===== src/rtl/crc8_frame_serializer.sv =====
// Byte-to-bit serializer feeding a bit-serial CRC8 unit: shifts payload bytes
// out MSB-first, then appends the latched CRC8 result as an 8-bit trailer.
`timescale 1ns/1ps
module crc8_frame_serializer #(
  parameter int BIT_DIV = 4
) (
  input  logic       CLK,
  input  logic       RST,
  input  logic [7:0] DIN,
  input  logic       DIN_VALID,
  input  logic       DIN_LAST,
  output logic       DIN_READY,
  output logic       SER_OUT,
  output logic       SER_STRB,
  output logic       BITVAL,
  output logic       BITSTRB,
  output logic       CRC_ENABLE,
  output logic       CRC_CLEAR,
  input  logic [7:0] CRC_IN,
  output logic       BUSY,
  output logic       FRAME_DONE
);

  typedef enum logic [2:0] {
    S_IDLE,
    S_CLR,
    S_DATA,
    S_LOAD,
    S_CRC_WAIT,
    S_CRC_SEND,
    S_DONE
  } state_t;

  localparam logic [7:0] PH_STRB = 8'(BIT_DIV / 2);
  localparam logic [7:0] PH_LAST = 8'(BIT_DIV - 1);

  state_t     state, state_nxt;
  logic [7:0] phase, phase_nxt;
  logic [2:0] bitcnt, bitcnt_nxt;
  logic       crc_clear_q;
  logic [7:0] shreg;
  logic       last_flag;

  logic       in_bits;
  logic       bit_end;
  logic       strb;
  logic       xfer;
  logic       ld_din;
  logic       ld_crc;
  logic       shift_en;

  assign in_bits = (state == S_DATA) || (state == S_CRC_SEND);
  assign bit_end = in_bits && (phase == PH_LAST);
  assign strb    = in_bits && (phase == PH_STRB);
  assign xfer    = DIN_VALID && DIN_READY;

  // Phase and bit counters always come back to zero at the end of a byte,
  // so every byte (payload or trailer) starts on a clean bit period.
  always_comb begin
    state_nxt  = state;
    phase_nxt  = phase;
    bitcnt_nxt = bitcnt;
    ld_din     = 1'b0;
    ld_crc     = 1'b0;
    shift_en   = 1'b0;

    if (in_bits) begin
      if (bit_end) begin
        phase_nxt  = 8'd0;
        shift_en   = 1'b1;
        bitcnt_nxt = bitcnt + 3'd1;
      end else begin
        phase_nxt = phase + 8'd1;
      end
    end

    case (state)
      S_IDLE: begin
        if (xfer) begin
          ld_din    = 1'b1;
          state_nxt = S_CLR;
        end
      end
      S_CLR: state_nxt = S_DATA;
      S_DATA: begin
        if (bit_end && (bitcnt == 3'd7))
          state_nxt = last_flag ? S_CRC_WAIT : S_LOAD;
      end
      S_LOAD: begin
        if (xfer) begin
          ld_din    = 1'b1;
          state_nxt = S_DATA;
        end
      end
      S_CRC_WAIT: begin
        ld_crc    = 1'b1;
        state_nxt = S_CRC_SEND;
      end
      S_CRC_SEND: begin
        if (bit_end && (bitcnt == 3'd7))
          state_nxt = S_DONE;
      end
      S_DONE:  state_nxt = S_IDLE;
      default: state_nxt = S_IDLE;
    endcase
  end

  // Control state: the only registers touched by reset.
  always_ff @(posedge CLK) begin
    if (RST) begin
      state       <= S_IDLE;
      phase       <= 8'd0;
      bitcnt      <= 3'd0;
      crc_clear_q <= 1'b1;
    end else begin
      state       <= state_nxt;
      phase       <= phase_nxt;
      bitcnt      <= bitcnt_nxt;
      crc_clear_q <= (state_nxt == S_CLR);
    end
  end

  // Datapath: shift register is only observed while a bit period is active.
  always_ff @(posedge CLK) begin
    if (ld_din) begin
      shreg     <= DIN;
      last_flag <= DIN_LAST;
    end else if (ld_crc) begin
      shreg <= CRC_IN;
    end else if (shift_en) begin
      shreg <= {shreg[6:0], 1'b0};
    end
  end

  assign DIN_READY  = (state == S_IDLE) || (state == S_LOAD);
  assign SER_OUT    = in_bits && shreg[7];
  assign BITVAL     = SER_OUT;
  assign SER_STRB   = strb;
  assign BITSTRB    = strb && (state == S_DATA);
  assign CRC_ENABLE = (state == S_DATA) || (state == S_LOAD);
  assign CRC_CLEAR  = crc_clear_q;
  assign BUSY       = (state != S_IDLE);
  assign FRAME_DONE = (state == S_DONE);

endmodule


===== config.mk =====
export PLATFORM = ihp-sg13g2
export DESIGN_NAME = crc8_frame_serializer
export DESIGN_NICKNAME = d
export VERILOG_FILES = /design/src/rtl/crc8_frame_serializer.sv
export SDC_FILE = /design/constraint.sdc
export NUM_CORES = 1
export LEC_CHECK = 0
export BUFFER_PORTS_ARGS = -buffer_cell sg13g2_buf_4
export CAP_MARGIN = 20
export CELL_PAD_IN_SITES_DETAIL_PLACEMENT = 1
export CELL_PAD_IN_SITES_GLOBAL_PLACEMENT = 1
export CORE_ASPECT_RATIO = 0.9
export CORE_MARGIN = 25
export CORE_UTILIZATION = 30
export DETAILED_ROUTE_END_ITERATION = 8
export PLACE_DENSITY_LB_ADDON = 0.1
export SLEW_MARGIN = 20
export SYNTH_ARGS = -nofsm -noshare
export SYNTH_HDL_FRONTEND = slang
export SYNTH_SLANG_ARGS = --single-unit

===== constraint.sdc =====
create_clock -name CLK -period 2.11 [get_ports CLK]
set_input_delay 0.211 -clock CLK [delete_from_list [all_inputs] [get_ports CLK]]
set_output_delay 0.211 -clock CLK [all_outputs]
set_load 0.01 [all_outputs]

==> metrics.md <==
| Metric | Value |
|---|---|
| Worst clock skew | `0.00205 ns` |
| N_taps | `0` |
| Max-slew headroom | `86.5%` |
| DIE HEIGHT | `138 µm` |
| Register area share after synthesis | `45.9%` |
| Post-Synthesis Cells | `150` |
| Endpoints failing setup | `0` |
| Grt Metal4 use | `0%` |
| DRT Pass-1 Iters | `3` |
| Fin crit share | `between 70% and 80%` |
| Share of layout cells above drive strength 1 | `18.7%` |
| Synth warn | `1` |
| Leak | `0.301 µW` |
| Global Route Usage Sum | `3.62%` |
| RD Place Congestion | `0.483` |
| Synth top area cells | `dfrbpq_1 46%, mux2_1 7.1%, nor2_1 4.2%, a22oi_1 3.8%, buf_16 3.5%` |
| Final setup margin | `between 0.5 and 0.6 ns` |
| Leading cell type in the layout, fill and taps excluded | `buf_4` |
| Crit path launch type | `flip-flop` |
| GRT Residual Overflow | `0` |
| Post-synth top area share | `a little under half` |
| Flop-to-flop setup slack | `0.60 ns` |
| Avg Vias per Cell | `5.42` |
| Die W | `approximately 150 µm` |
| Yosys reg bits | `24` |
| Sequential Area | `0.00118 mm²` |
| Final Max Tran Viols | `0` |
| Most used routing layer | `Metal2` |
| Netlist Area Pre-Place | `0.00256 mm²` |
| CP arrival | `1.60 ns` |
| CTS HTree Levels | `2` |
| CTS resizes | `0` |
| Sink Count | `24` |
| Status | `finished, final reports clean` |
| Area of the multi-input gates | `0.00114 mm²` |
| Drt initial violations | `39` |
| Clk Latency, worst-skew pair | `between 0.15 and 0.2 ns` |
| CTS root buffer | `buf_4` |
| Unrepaired setup endpoints after global routing | `false` |
| DRC viols | `0` |
| R2r startpoint | `phase[3]$_SDFFE_PP0P_` |
| GRT Metal3 Usage | `5.84%` |
| Post-synth top flop | `dfrbpq_1` |
| Cell taking the most area after synthesis | `dfrbpq_1` |
| Power density cells | `roughly 320 mW/mm²` |
| Most frequent cells in the layout | `33 x buf_4, 24 x dfrbpq_1, 24 x tiehi` |
| Largest net degree at the start of global routing | `9` |
| Maximum clock insertion buffer count | `2` |
| Crit path max fanout | `8` |
| TritonCTS clock tree | `done` |
| Setup crit end | `shreg[7]$_DFFE_PP_` |
| CP endpoint kind | `flip-flop` |
| Max-fanout violation count | `0` |
| Vias in the first global route | `about 1300` |
| # fillers | `588` |
| Netlist cell types | `32` |
| Syn Area/Cell | `17.1 µm²` |
| Setup TNS | `0 ns` |
| # IOs | `29` |
| # rows | `22` |
| Vias | `1133` |
| CTS Buf Count | `5` |
| Max VDD drop | `0.00312 V` |
| FF-to-FF End | `shreg[7]$_DFFE_PP_` |
| Antenna diodes | `0` |
| Worst-path clk slew | `0.05 ns` |
| Post-route minimum period | `approximately 1.5 ns` |
| Final ANT Viol Nets | `0` |
| Cts hold-fix bufs | `0` |
| Critical Setup Path Class | `flip-flop to flip-flop` |
| Antenna violations before repair | `0` |
| Fmax | `around 660 MHz` |
| Die ar. | `between 0.02 and 0.025 mm²` |
| CORE AREA | `0.00806 mm²` |
| GR Util Metal2 | `8.94%` |
| Final hold violations | `0` |
| Fin nets | `231` |
| HP Class | `primary input to flip-flop` |
| First-pass GRT wire length | `slightly above 8000 µm` |
| Setup bufs post-CTS | `0` |
| Initial Util | `31.8%` |
| CP Launch Point | `phase[3]$_SDFFE_PP0P_` |
| Final WL | `5040 µm` |
| Max-cap violation count | `0` |
| Synth-to-Final Area Change | `21.9%` |
| IO buf count | `28` |
| WL per Instance | `between 20 and 25 µm` |
| DP HPWL | `4160 µm` |
| FF-to-FF path depth | `5` |
| Worst-margin pin slew | `~0.34 ns` |
| Worst Path Required | `approximately 2.2 ns` |
| Place WS | `0.607 ns` |
[report_power, final]
part	switching, µW	total, µW	internal [µW]
registers	12.0	673	661
clock network	99.1	187	87.5
logic	61.4	128	66.4
[sequential cells by signal, indices dropped and copies added, names as in the netlist]
| name | flops |
|---|---|
| state | 3 |
| bitcnt | 3 |
| shreg | 8 |
| last_flag | 1 |
| phase | 8 |
| CRC_CLEAR | 1 |
[cell usage after synthesis (4+ instances only)]
cell	number
nor2_1	15
a21oi_1	4
dfrbpq_1	24
xnor2_1	5
mux2_1	10
o21ai_1	10
nand3_1	5
a21o_1	4
nor2b_1	4
a22oi_1	9
inv_1	15
nor3_1	6
nand2b_1	5
[critical path: stages (launching register included)]
cell and delay (ns):
dfrbpq_1 0.21, or4_1 0.30, nor4_2 0.28, buf_1 0.28
mux2_1 0.22, a21o_1 0.11
[per-stage QoR]
| step | util, % | area, µm² | power (µW) | cells | hold slack (ns) |
|---|---|---|---|---|---|
| after floorplan | - | 2730 | 761 | 173 | 0.272 |
| after global placement | 37.8 | 3050 | 806 | 204 | 0.291 |
| after detailed placement | 37.8 | 3050 | 810 | 204 | 0.299 |
| after CTS | 38.7 | 3120 | 1000 | 209 | 0.196 |
| after global routing | 38.7 | 3120 | 1040 | 209 | 0.190 |
| final | 38.7 | 3120 | 988 | 209 | 0.204 |
[final cells by class]
| type | instances | share of cell area [%] |
|---|---|---|
| repair buffers | 38 | 15.3 |
| multi-input cells | 103 | 36.5 |
| inverters | 15 | 2.61 |
| clock buffers | 5 | 2.32 |
| flip-flops and latches | 24 | 37.6 |
| tie cells | 24 | 5.57 |
[kinds of logic (layout without fill, tap and decap cells)]
group                  after synthesis  after routing  synth area share (%)
buffers and inverters               22             58                  9.34
AND/OR/NAND/NOR                     57             57                  21.6
multiplexers                        10             10                  7.08
AO/OA/AOI/OAI                       29             29                  11.9
XOR/XNOR                             7              7                  3.96
flip-flops                          24             24                  45.9
other                                1             24                 0.283
[routing by layer]
layer	vias up	wire length, µm
Metal1	637	-
Metal2	494	2900
Metal3	2	2140
Metal4	0	4
Metal5	-	0
[worst min-delay path by stage]
stage,from,to,cells after the start,slack (ns)
global placement,shreg[0]$_DFFE_PP_,shreg[0]$_DFFE_PP_,2,0.29
CTS,DIN_LAST,last_flag$_DFFE_PP_,2,0.20
global route,DIN_LAST,last_flag$_DFFE_PP_,2,0.19
finish,DIN_LAST,last_flag$_DFFE_PP_,2,0.20
detailed placement,shreg[0]$_DFFE_PP_,shreg[0]$_DFFE_PP_,2,0.30
floorplan,shreg[0]$_DFFE_PP_,shreg[0]$_DFFE_PP_,2,0.27
No activity file was read; power rests on OpenSTA's default activity.
